File: config.mk
export PLATFORM = asap7
export DESIGN_NAME = ts_gen_mlane
export DESIGN_NICKNAME = d
export VERILOG_FILES = /design/src/rtl/ts_gen_mlane.sv
export SDC_FILE = /design/constraint.sdc
export NUM_CORES = 1
export LEC_CHECK = 0
export BUFFER_PORTS_ARGS = -buffer_cell BUFx2_ASAP7_75t_R
export CORE_AREA = 1 1 19.2 19.4
export CORNER = BC
export CTS_CLUSTER_DIAMETER = 50
export DETAILED_ROUTE_END_ITERATION = 6
export DIE_AREA = 0 0 20.2 20.4
export PLACE_DENSITY = 0.68
export SYNTH_ARGS = -nofsm -noshare
export SYNTH_HDL_FRONTEND = slang
export SYNTH_SLANG_ARGS = --single-unit
File: constraint.sdc
# times in ps, capacitances in fF
create_clock -name clk -period 250 [get_ports clk]
set_input_delay 25 -clock clk [delete_from_list [all_inputs] [get_ports clk]]
set_output_delay 25 -clock clk [all_outputs]
set_load 0.5 [all_outputs]
File: src/rtl/ts_gen_mlane.sv
// ts_gen_mlane: multi-lane TS1/TS2 ordered-set generator.
// Drives NUM_LANES lanes in lockstep from a single LTSSM state/substate,
// building 16-symbol training sets with per-lane link/lane fields, lane
// reversal, per-lane enable, stop control and a saturating sent-TS counter.
//
// ts_info encoding used here: [7:4] state, [3:0] substate.
//   state POLL = 4'h1 : ACTIVE = 0, CONFIG = 1, others = 2..F
//   state CFG  = 4'h2 : LW_START = 0, LW_ACC = 1, LN_WAIT = 2,
//                       LN_ACC = 3, COMPLETE = 4, IDLE = 5
// mode: 1 = downstream port (DSP), 0 = upstream port (USP).
module ts_gen_mlane #(
  parameter int          NUM_LANES    = 4,
  parameter int          CNT_W        = 16,
  parameter logic [7:0]  LINK_NUM     = 8'h01,
  parameter logic [5:0]  RATE_SUPPORT = 6'h01,
  parameter int          TGT_POLL_ACT = 1024,
  parameter int          TGT_POLL_CFG = 16,
  parameter int          TGT_CFG_GEN  = 16,
  parameter int          TGT_CFG_C2I  = 16
) (
  input  logic                     clk,
  input  logic                     rst_n,
  input  logic [7:0]               ts_info,
  input  logic                     ts_update,
  output logic                     ts_update_ack,
  input  logic                     ts_stop,
  input  logic                     mode,
  input  logic [NUM_LANES-1:0]     lane_en,
  input  logic                     lane_rev,
  input  logic [7:0]               rcv_link_num,
  input  logic                     rcv_link_num_vld,
  input  logic [8*NUM_LANES-1:0]   rcv_lane_num,
  input  logic [NUM_LANES-1:0]     rcv_lane_num_vld,
  output logic                     tsa_update_ack,
  output logic                     ts_sent_enough,
  output logic [NUM_LANES-1:0]     ts_valid,
  output logic [128*NUM_LANES-1:0] ts,
  input  logic [NUM_LANES-1:0]     ts_tx_fifo_full
);

  localparam logic [3:0] ST_POLL         = 4'h1;
  localparam logic [3:0] ST_CFG          = 4'h2;
  localparam logic [3:0] SUB_POLL_ACTIVE = 4'h0;
  localparam logic [3:0] SUB_POLL_CFG    = 4'h1;
  localparam logic [3:0] SUB_CFG_LW_STA  = 4'h0;
  localparam logic [3:0] SUB_CFG_LW_ACC  = 4'h1;
  localparam logic [3:0] SUB_CFG_LN_WAIT = 4'h2;
  localparam logic [3:0] SUB_CFG_COMPL   = 4'h4;

  localparam logic [7:0] SYM_COM = 8'hBC;
  localparam logic [7:0] SYM_PAD = 8'hF7;
  localparam logic [7:0] SYM_TS1 = 8'h4A;
  localparam logic [7:0] SYM_TS2 = 8'h45;

  typedef enum logic {IDLE, XMIT} state_e;

  state_e                    state_q;
  logic [CNT_W-1:0]          cnt_q, cnt_d;
  logic [CNT_W-1:0]          tgt_q, tgt_d;
  logic [128*NUM_LANES-1:0]  ts_q, ts_d;
  logic [NUM_LANES-1:0]      ts_valid_q;
  logic                      ts_update_ack_q;
  logic                      tsa_update_ack_q;
  logic                      sent_q;

  logic [3:0] st;
  logic [3:0] sub;
  logic       is_dsp;
  logic       tsa_upd;
  logic       host_upd;
  logic       upd_evt;
  logic       stall;

  assign st       = ts_info[7:4];
  assign sub      = ts_info[3:0];
  assign is_dsp   = mode;
  assign tsa_upd  = rcv_link_num_vld | (|rcv_lane_num_vld);
  assign host_upd = ts_update & ~ts_update_ack_q;
  assign upd_evt  = host_upd | tsa_upd;
  assign stall    = |(ts_tx_fifo_full & lane_en);
  assign cnt_d    = (cnt_q == {CNT_W{1'b1}}) ? cnt_q : cnt_q + 1'b1;

  // Reload image: target and per-lane symbols that an update would load.
  always_comb begin
    logic       known;
    logic [7:0] body;
    logic [7:0] s1;
    logic [7:0] s2;
    logic [7:0] ln;
    logic [7:0] usp_s1;
    logic [7:0] usp_s2;
    // NOTE: every variable gets a value before any branch, so no latch can form.
    ts_d   = ts_q;
    tgt_d  = {CNT_W{1'b1}};
    known  = 1'b0;
    body   = SYM_TS1;
    usp_s1 = rcv_link_num_vld ? rcv_link_num : SYM_PAD;
    case (st)
      ST_POLL: begin
        known = 1'b1;
        tgt_d = (sub == SUB_POLL_ACTIVE) ? CNT_W'(TGT_POLL_ACT) : CNT_W'(TGT_POLL_CFG);
        body  = (sub == SUB_POLL_CFG) ? SYM_TS2 : SYM_TS1;
      end
      ST_CFG: begin
        known = 1'b1;
        tgt_d = (sub == SUB_CFG_COMPL) ? CNT_W'(TGT_CFG_C2I) : CNT_W'(TGT_CFG_GEN);
        body  = (sub == SUB_CFG_COMPL) ? SYM_TS2 : SYM_TS1;
      end
      default: ;
    endcase
    for (int i = 0; i < NUM_LANES; i++) begin
      s1     = ts_q[128*i+112 +: 8];
      s2     = ts_q[128*i+104 +: 8];
      ln     = lane_rev ? 8'(NUM_LANES - 1 - i) : 8'(i);
      usp_s2 = rcv_lane_num_vld[i] ? rcv_lane_num[8*i +: 8] : SYM_PAD;
      if (st == ST_POLL) begin
        s1 = SYM_PAD;
        s2 = SYM_PAD;
      end else if (st == ST_CFG) begin
        case (sub)
          SUB_CFG_LW_STA: begin
            s1 = is_dsp ? LINK_NUM : SYM_PAD;
            s2 = SYM_PAD;
          end
          SUB_CFG_LW_ACC: begin
            s1 = is_dsp ? LINK_NUM : usp_s1;
            s2 = is_dsp ? ln : usp_s2;
          end
          SUB_CFG_LN_WAIT: begin
            if (!is_dsp) begin
              s1 = LINK_NUM;
              s2 = usp_s2;
            end
          end
          default: ;
        endcase
      end
      if (!lane_en[i]) begin
        s1 = SYM_PAD;
        s2 = SYM_PAD;
      end
      if (known) begin
        ts_d[128*i +: 128] = {SYM_COM, s1, s2, 8'hFF, {2'b00, RATE_SUPPORT}, 8'h00,
                              {10{body}}};
      end
    end
  end

  // Control FSM with registered beats, acks, counter and symbol store.
  always_ff @(posedge clk or negedge rst_n) begin
    // NOTE: all state here uses non-blocking assignment so every register samples pre-edge values.
    if (!rst_n) begin
      state_q          <= IDLE;
      cnt_q            <= '0;
      tgt_q            <= '0;
      // NOTE: the symbol store is ordinary flops, not a RAM, so it is cleared with the rest.
      ts_q             <= '0;
      ts_valid_q       <= '0;
      ts_update_ack_q  <= 1'b0;
      tsa_update_ack_q <= 1'b0;
      sent_q           <= 1'b0;
    end else if (ts_stop) begin
      state_q          <= IDLE;
      cnt_q            <= '0;
      ts_valid_q       <= '0;
      ts_update_ack_q  <= 1'b0;
      tsa_update_ack_q <= 1'b0;
      sent_q           <= 1'b0;
    end else if (upd_evt) begin
      state_q          <= XMIT;
      ts_q             <= ts_d;
      tgt_q            <= tgt_d;
      cnt_q            <= '0;
      ts_valid_q       <= '0;
      ts_update_ack_q  <= host_upd;
      tsa_update_ack_q <= tsa_upd;
      sent_q           <= 1'b0;
    end else begin
      ts_update_ack_q  <= 1'b0;
      tsa_update_ack_q <= 1'b0;
      if (state_q == XMIT) begin
        if (cnt_q >= tgt_q) sent_q <= 1'b1;
        if (!stall) begin
          ts_valid_q <= lane_en;
          cnt_q      <= cnt_d;
        end else begin
          ts_valid_q <= '0;
        end
      end else begin
        ts_valid_q <= '0;
      end
    end
  end

  assign ts_update_ack  = ts_update_ack_q;
  assign tsa_update_ack = tsa_update_ack_q;
  assign ts_sent_enough = sent_q;
  assign ts_valid       = ts_valid_q;
  assign ts             = ts_q;

endmodule
==> results of run 1 <==
## cell usage after synthesis
| cell | number |
|---|---|
| AO21x1 | 21 |
| OA22x2 | 1 |
| AO221x1 | 1 |
| OA31x2 | 12 |
| AO211x2 | 4 |
| OR4x1 | 7 |
| OR5x1 | 6 |
| BUFx3 | 8 |
| AOI22x1 | 19 |
| OR3x1 | 18 |
| BUFx2 | 461 |
| AND3x2 | 2 |
| OR4x2 | 1 |
| XOR2x2 | 3 |
| BUFx12f | 1 |
| AND3x1 | 30 |
| NOR3x1 | 2 |
| OR2x2 | 8 |
| AO32x1 | 4 |
| NOR2x1 | 6 |
| NAND2x1 | 26 |
| INVx1 | 111 |
| XNOR2x2 | 4 |
| AO222x2 | 1 |
| BUFx6f | 5 |
| NAND2x2 | 1 |
| TIELOx1 | 1 |
| AND5x1 | 19 |
| AOI21x1 | 29 |
| AND2x2 | 13 |
| TIEHIx1 | 1 |
| OA21x2 | 26 |
| AND4x1 | 14 |
| AOI211x1 | 1 |
| OAI21x1 | 18 |
| BUFx4f | 3 |
| OA211x2 | 2 |
| DFFASRHQNx1 | 94 |
## sequential cells by signal, summed over array words and instances, names as in the netlist
register,cells
cnt_q,16
state_q,1
tgt_q,3
ts,67
ts_sent_enough,1
ts_update_ack,1
ts_valid,4
tsa_update_ack,1
## per-layer routing
layer	share of wire	routed length, um	GRT usage
M7	0	0	0
M6	0	0	0
M5	0.10	309	0.0487
M4	0.16	474	0.0459
M3	0.40	1200	0.138
M2	0.34	1020	0.175
## tightest hold or removal path, cell delays in order
cell	delay, ps
BUFx2	12
BUFx3	17
AND3x1	13
## logic make-up after synthesis
group,after synthesis
buf+inv,589
xor+xnor,7
simple gates,153
flops,94
compound gates,139
other cells,2
## worst max-delay path by stage
stage | start | endpoint | slack, ps | cells after the start
floorplan | ts[462] | ts[100] | 0.3 | 2
global placement | rcv_link_num_vld | ts[235] | 26 | 6
detailed placement | rcv_link_num_vld | ts[235] | 22 | 6
CTS | cnt_q[6] | cnt_q[12] | 26 | 5
global route | cnt_q[6] | cnt_q[12] | 20 | 5
finish | cnt_q[6] | cnt_q[12] | 25 | 5
## where the power goes
group          leakage (nW)  internal, mW  total [mW]  switching, mW
clock                  1.46         0.159       0.359          0.199
sequential             11.3         0.493       0.518         0.0251
combinational          55.7         0.369       0.665          0.296
## through the flow
stage / instance area, um2 / util
2_1_floorplan: 122 / -
3_3_place_gp: 121 / 0.368
3_5_place_dp: 121 / 0.368
4_1_cts: 123 / 0.376
5_1_grt: 123 / 0.376
6_report: 123 / 0.376
## area by class of cell
class                   count  area (um2)
multi-input cells         299        33.4
flip-flops and latches     94        35.6
fillers                  1664         205
tie cells                 286        12.5
repair buffers            424        31.3
clock buffers              13        1.53
inverters                 111        4.87
well taps                 134        3.91
clock inverters             3       0.292
==> results.md, run 1 <==
* Critical path class: reg -> reg
* Synth top area share at 0.325
* Starting Density at 0.334
* CP Launch Type: register
* Postcts setup bufs at 0
* Antenna fix cells at 0
* Core area at 328 um2
* Setup WS post-layout at between 20 and 25 ps
* Die ar. at just over 400 um2
* Hold Path End: ts_valid[2]
* P_leak at 68.5 nW
* Syn avg cell area at 0.111 um2
* Dpl cells at 1336
* Hold buffer count at cts at 10
* Gr ovfl total at 0
* CP arrival at 262 ps
* Clock sinks at 94
* Max-cap violations at 0
* Iter 0 DRT Violations at 140
* Detailed Route WL at about 3000 um
* Port Buffer Count at 393
* Max-slew violations at 0
* Status: finished clean
* Worst Hold Slack at between 1.5 and 2 ps
* Top cells by area, synth: DFFASRHQNx1 32%, BUFx2 31%, INVx1 4.4%
* Total track usage at 0.0815
* Hold crit path type: in -> reg
* Die X at 20.2 um
* Setup_tns at 0 ps
* Yosys Warn Count at 1
* Clock root buffer: BUFx4
* DR pass1 iterations at 4
* Via count at 8278
* Layout cell share with drive strength beyond 1 at 0.422
* Worst path slowest cell: DFFASRHQNx1
* RR Startpoint: cnt_q[6]
* CTS clk-pin slew, worst paths at 24 ps
* Fmax at 4440 MHz
* Post-DRT Antenna Nets at 0
* Htree depth at 3
* CTS tree: built
* Library cells used by synthesis at 38
* Endpoints failing hold at 0
* Vias in the first global route at 7584
* XOR/XNOR Fraction of Synth Area at 0.0102
* Vias/cell at 6.07
* Adder-cell share of the synthesized area at 0
* Crit end category: register
* Highest-count cells in the layout ignoring fill and taps: 407 x BUFx2, 192 x TIELOx1, 110 x INVx1
* Commonest non-fill, non-tap cell in the layout: BUFx2
* Post-route clock skew at 5.15 ps
* Clk Latency, worst-skew pair at 52 ps
* Seq/Total Area, Yosys at 0.325
* Crit-path cells: OR5x1 > OR2x2 > OR4x2 > XOR2x2 > AND2x2
* Post-Syn Area at 110 um2
* Number of synthesized register bits at 94
* Post-Syn Instances at approximately 980
* Hold Startpoint: lane_en[2]
* Final nets at ~1300
* Tcrit/Tclk final at 0.901
* Compound-cell area share of the yosys netlist at 0.161
* RSZ-0062 raised after global routing: no
* Final Wtd Congestion at 0.569
* Worst R2R End: cnt_q[12]
* Max rail drop VDD at around 3.3 mV
* CP Buf/Inv Count at 0
* Worst Tran Pin Value at 111 ps
* Std cell rows at between 60 and 70
* Die height at 20.4 um
* Relative slew slack at 0.654
* Final setup fails at 0
* Pre-CTS WS at 22.2 ps
* R2R setup slack at 25 ps
* Synth area leader: DFFASRHQNx1
* First-pass GRT wire length at between 4000 and 5000 um
* Area Growth Syn to Fin at 12.6%
* # DRC at 0
* Post-route insts no fill at roughly 1400
* Largest family of logic cells by synthesized area: buffers and inverters
* Tot Pwr at 1.54 mW
* Post_cts resized at 0
* Largest net degree at the start of global routing at 81
* Clock Tree Buf Depth at 2
* Critical path's largest stage delay at 57 ps
* Critical-path maximum fanout at 6
* PwrDens at 12500 nW/um2
* Min cycle time layout at around 230 ps
* Cell count of the worst reg-to-reg path at 5
* CTS buffer count at 9
* Post-synthesis simple-gate area fraction at 0.134
* Ports at 586
* CP top delay family: simple AND/OR/NAND/NOR gates
* WP data required at 286 ps
* Wire length per cell at 2.20 um
* Hold Path Stages at 3
* Post-detail-place hpwl at approximately 2500 um
Note: power is estimated with default switching activity, not from simulation.
==> run 2: changes to the inputs <==
- PLACE_DENSITY: 0.68 -> not set
- PLACE_DENSITY_LB_ADDON: not set -> 0.15
==> results.md, run 2 (synthesis results as in run 1) <==
* Relative slew slack at 0.652 (-0.00213)
* Clock power share at 0.233 (about the same)
* Crit end category: register
* P_leak at 69.4 nW (+1.3%)
* Die X at 20.2 um (unchanged)
* Status: finished clean
* Antenna fix cells at 0 (unchanged)
* CTS tree: built
* Gr ovfl total at 0 (unchanged)
* Setup WS post-layout at 25.3 ps (+0.507 ps)
* Tot Pwr at 1.55 mW (+0.27%)
* WP data required at 288 ps (about the same)
* Vias/cell at 5.95 (-2.0%)
* Vias in the first global route at 7645 (+0.80%)
* CTS clk-pin slew, worst paths at 26 ps (+2 ps)
* CP Launch Type: register
* CTS buffer count at 9 (unchanged)
* Sw frac at 0.365 (+0.0275)
* Post-detail-place hpwl at 2610 um (+3.5%)
* Internal Power at 981 uW (-3.9%)
* Max-cap violations at 0 (unchanged)
* Clk Latency, worst-skew pair at 52 ps (about the same)
* Critical-path maximum fanout at 6 (unchanged)
* Post-route clock skew at 5.76 ps (+0.612 ps)
* Layout cell share with drive strength beyond 1 at 0.427 (+0.00466)
* Pre-CTS WS at 21.2 ps (-0.955 ps)
* # fillers at 1738 (+4.4%)
* Die height at 20.4 um (unchanged)
* Max rail drop VDD at 2.95 mV (-11%)
* Final nets at 1302 (+0.77%)
* Fmax at 4450 MHz (+0.23%)
* Std cell rows at 67 (unchanged)
* Post-DRT Antenna Nets at 0 (unchanged)
* Final setup fails at 0 (unchanged)
* Storage cell area at 35.6 um2 (unchanged)
* Cell count of the worst reg-to-reg path at 6 (+1)
* Area Growth Syn to Fin at 14.1%
* Combinational power share at 0.432 (about the same)
* Post_cts resized at 0 (unchanged)
* Largest net degree at the start of global routing at 81 (unchanged)
* Max reg flops at 67 (unchanged)
* First-pass GRT wire length at 4380 um (+4.4%)
* Starting Density at 0.334 (unchanged)
* Dpl cells at 1341 (+0.37%)
* CP arrival at 263 ps (about the same)
* Wire length per cell at 2.27 um (+3.3%)
* Detailed Route WL at 3120 um (+4.1%)
* Via count at 8175 (-1.2%)
* PwrDens at 12400 nW/um2 (-1.0%)
* Tcrit/Tclk final at 0.899 (-0.00203)
* Die ar. at 412 um2 (unchanged)
* RSZ-0062 raised after global routing: no
* DR pass1 iterations at 3 (-1)
* Ports at 586 (unchanged)
* Htree depth at 3 (unchanged)
* Clock sinks at 94 (unchanged)
* Iter 0 DRT Violations at 94 (-33%)
* Core area at 328 um2 (unchanged)
* Clock root buffer: BUFx4
* Post-route insts no fill at 1374 (+0.73%)
* Endpoints failing hold at 0 (unchanged)
* Postcts setup bufs at 0 (unchanged)
* Clock Tree Buf Depth at 2 (unchanged)
* Area of the multi-input gates at 33.4 um2 (unchanged)
* Highest-count cells in the layout ignoring fill and taps: 410 x BUFx2, 192 x TIELOx1, 110 x INVx1
* Sw power at 565 uW (+8.4%)
* Hold crit path type: in -> reg
* Max-slew violations at 0 (unchanged)
* Setup_tns at 0 ps (unchanged)
* Critical path class: reg -> reg
* # DRC at 0 (unchanged)
* Worst Tran Pin Value at 111 ps (+0.682 ps)
* Final core utilization at 0.381 (+0.00484)
* Total track usage at 0.0853 (+0.00381)
* Hold Path Stages at 3 (unchanged)
* Commonest non-fill, non-tap cell in the layout: BUFx2
* Port Buffer Count at 393 (unchanged)
* Reg power frac at 0.335 (about the same)
* Final Wtd Congestion at 0.564 (-0.86%)
* Min cycle time layout at 225 ps (-0.507 ps)
==> run 2: critical path, stage by stage, from the launching register on <==
cell	delay, ps
DFFASRHQNx1	54
OR5x1	38
OR3x1	29
BUFx3	21
OR5x1	38
NAND2x1	10
AND3x1	18
==> run 2: power groups by stage <==
stage | logic, mW | registers (mW) | clock network [mW]
floorplan | 0.683 | 0.528 | 0
global placement | 0.669 | 0.533 | 0
detailed placement | 0.668 | 0.533 | 0
CTS | 0.674 | 0.518 | 0.366
global route | 0.713 | 0.520 | 0.381
finish | 0.668 | 0.518 | 0.360
==> run 2: through the flow <==
stage,hold WS (ps),instance area (um2)
after floorplan,8.10,122
after detailed placement,38.7,121
after CTS,1.23,125
after global placement,38.8,121
final,1.33,125
after global routing,0.452,125
==> run 2: timing repair <==
| action | CTS | global route |
|---|---|---|
| setup endpoints to repair | 0 | 0 |
| hold endpoints to repair | 42 | 0 |
| hold buffers | 17 | 0 |
==> run 2: cell type report <==
class	instances	area share
Inverter	111	0.0389
Multi-Input combinational cell	299	0.267
Sequential cell	94	0.285
Tie cell	286	0.100
Tap cell	134	0.0312
Clock inverter	7	0.0131
Timing Repair Buffer	434	0.257
Clock buffer	9	0.00734
==> run 2: routing by layer <==
layer  up-vias  track usage  wire [um]
M7           -            0          0
M4         333       0.0468        416
M3         750        0.146       1260
M2        4150        0.185       1140
M6           0            0          0
M1        2942            -          -
M5           0       0.0474        306
==> run 2: worst paths after layout <==
| check | start | to | slack, ps |
|---|---|---|---|
| worst max-delay path | cnt_q[2] | cnt_q[8] | 25 |
| min in group asynchronous | rst_n | ts[105] | 2 |
| worst max register to register | cnt_q[2] | cnt_q[8] | 25 |
| max in group asynchronous | rst_n | ts_sent_enough | 175 |
| worst min register to register | ts[498] | ts[498] | 39 |
| worst min-delay path | lane_en[0] | ts_valid[0] | 1 |
==> run 3: changes to the inputs <==
- CORE_AREA: 1 1 19.2 19.4 -> 1 1 19.7 19.9
- DIE_AREA: 0 0 20.2 20.4 -> 0 0 20.7 20.9
==> results.md, run 3 (synthesis results as in run 1) <==
* Iter 0 DRT Violations at 136 (+45%)
* Via count at 8304 (+1.6%)
* CP arrival at 271 ps (+9 ps)
* Status: finished clean
* Clk Latency, worst-skew pair at 52 ps (about the same)
* Post-DRT Antenna Nets at 0 (unchanged)
* Final setup fails at 0 (unchanged)
* CP Launch Type: register
* Detailed Route WL at 3130 um (+0.38%)
* # DRC at 0 (unchanged)
* Tcrit/Tclk final at 0.934 (+0.0356)
* Relative slew slack at 0.616 (-0.0363)
* Core area at 347 um2 (+5.7%)
* Max rail drop VDD at 2.33 mV (-21%)
* Critical path class: reg -> reg
* Starting Density at 0.316 (-0.0181)
* Tot Pwr at 1.56 mW (+0.93%)
* Hold Startpoint: rcv_lane_num_vld[1]
* Crit end category: register
* DR WL M4 at 354 um (-15%)
* Endpoints failing hold at 0 (unchanged)
* Commonest non-fill, non-tap cell in the layout: BUFx2
* P_leak at 68.6 nW (-1.2%)
* PwrDens at 12500 nW/um2 (+1.1%)
* Vias in the first global route at 7513 (-1.7%)
* CTS buffer count at 9 (unchanged)
* Postcts setup bufs at 0 (unchanged)
* Die ar. at 433 um2 (+5.0%)
* WP data required at 288 ps (about the same)
* Final nets at 1299 (-0.23%)
* Hold crit path type: in -> reg
* Antenna fix cells at 0 (unchanged)
* Worst Hold Slack at 4.43 ps (+3.11 ps)
* CTS clk-pin slew, worst paths at 25 ps (about the same)
* Max-slew violations at 0 (unchanged)
* # fillers at 1824 (+4.9%)
* Critical-path maximum fanout at 8 (+2)
* Htree depth at 3 (unchanged)
* First-pass GRT wire length at 4350 um (-0.73%)
* RSZ-0062 raised after global routing: no
* Vias/cell at 6.04 (+1.5%)
* Post-detail-place hpwl at 2600 um (-0.54%)
* Area Growth Syn to Fin at 13.9%
* Setup_tns at 0 ps (unchanged)
* Layout cell share with drive strength beyond 1 at 0.425 (-0.00139)
* Post-route clock skew at 4.50 ps (-1.26 ps)
* Max-cap violations at 0 (unchanged)
* Crit path launch: cnt_q[2]
* Total track usage at 0.0812 (-0.00403)
* Die X at 20.7 um (+2.5%)
* Std cell rows at 69 (+3.0%)
* Port Buffer Count at 393 (unchanged)
* Wire length per cell at 2.28 um (+0.31%)
* Gr ovfl total at 0 (unchanged)
* Clock Tree Buf Depth at 2 (unchanged)
* Clock sinks at 94 (unchanged)
* Ports at 586 (unchanged)
* Placement Cell Area at 121 um2 (-0.31%)
* Worst R2R End: cnt_q[12]
* Fin area at 125 um2 (-0.16%)
* Min cycle time layout at 234 ps (+8.90 ps)
* R2R setup slack at 16 ps (-9 ps)
* Final Wtd Congestion at 0.575 (+2.0%)
* Max reg flops at 67 (unchanged)
* Die height at 20.9 um (+2.5%)
* Fmax at 4280 MHz (-3.8%)
* Worst Tran Pin Value at 123 ps (+11.6 ps)
* Setup crit end: cnt_q[12]
* M3 Wirelength at 1310 um (+4.7%)
* DR pass1 iterations at 4 (+1)
* Clock root buffer: BUFx4
* Cell count of the worst reg-to-reg path at 5 (-1)
* RR Startpoint: cnt_q[2]
* Largest net degree at the start of global routing at 97 (+20%)
* CTS tree: built
* Highest-count cells in the layout ignoring fill and taps: 412 x BUFx2, 192 x TIELOx1, 110 x INVx1
* M2 wire length at 1190 um (+4.3%)
run 3: cell types whose count changed in the layout (fill, tap and decap cells not counted), sizes merged:
cell  before  now
BUF      443  440
run 3: worst max-delay path: stages (launching register included):
cell	delay [ps]
DFFASRHQNx1	53
OR5x1	38
OR3x1	39
OR4x2	46
XOR2x2	28
AND2x2	14
run 3: final cells by class:
cell class	count	area [um2]	share of cell area
inverter	111	4.87	0.0390
sequential	94	35.6	0.285
multi-input combinational	299	33.4	0.268
timing repair buffer	431	31.8	0.255
clock buffer	9	0.919	0.00736
tie	286	12.5	0.100
tap	138	4.02	0.0322
clock inverter	7	1.66	0.0133
run 3: how the worst min path moves through the flow:
stage	end	slack, ps	depth (start not counted)
6_report	ts[235]	4	3
5_1_grt	ts[235]	2	3
4_1_cts	ts_valid[0]	0.3	3
3_5_place_dp	ts[119]	35	1
3_3_place_gp	ts[119]	35	1
2_1_floorplan	cnt_q[0]	8	0
run 3: timing repair:
item | in CTS | in global routing
endpoints found under the hold margin | 28 | 3
hold buffers | 16 | 3
resized for setup | 0 | 0
setup endpoints to repair | 0 | 0
run 3: through the flow:
step / instances / worst slack (ps) / utilization
2_1_floorplan: 1268 / 0.345 / -
6_report: 1375 / 16.4 / 0.360
4_1_cts: 1372 / 15.1 / 0.359
3_5_place_dp: 1340 / 19.9 / 0.348
5_1_grt: 1375 / 6.43 / 0.360
3_3_place_gp: 1340 / 21.8 / 0.348
run 3: power by group:
| group | leakage [nW] | internal (mW) | switching (mW) |
|---|---|---|---|
| Combinational | 55.9 | 0.381 | 0.299 |
| Clock | 1.40 | 0.117 | 0.245 |
| Sequential | 11.3 | 0.492 | 0.0245 |
run 3: layer usage:
layer	global-route usage	up-vias	share of wire
M3	0.142	786	0.42
M5	0.0442	0	0.087
M6	0	0	0
M1	-	2936	-
M4	0.0348	326	0.11
M2	0.182	4256	0.38
M7	0	-	0
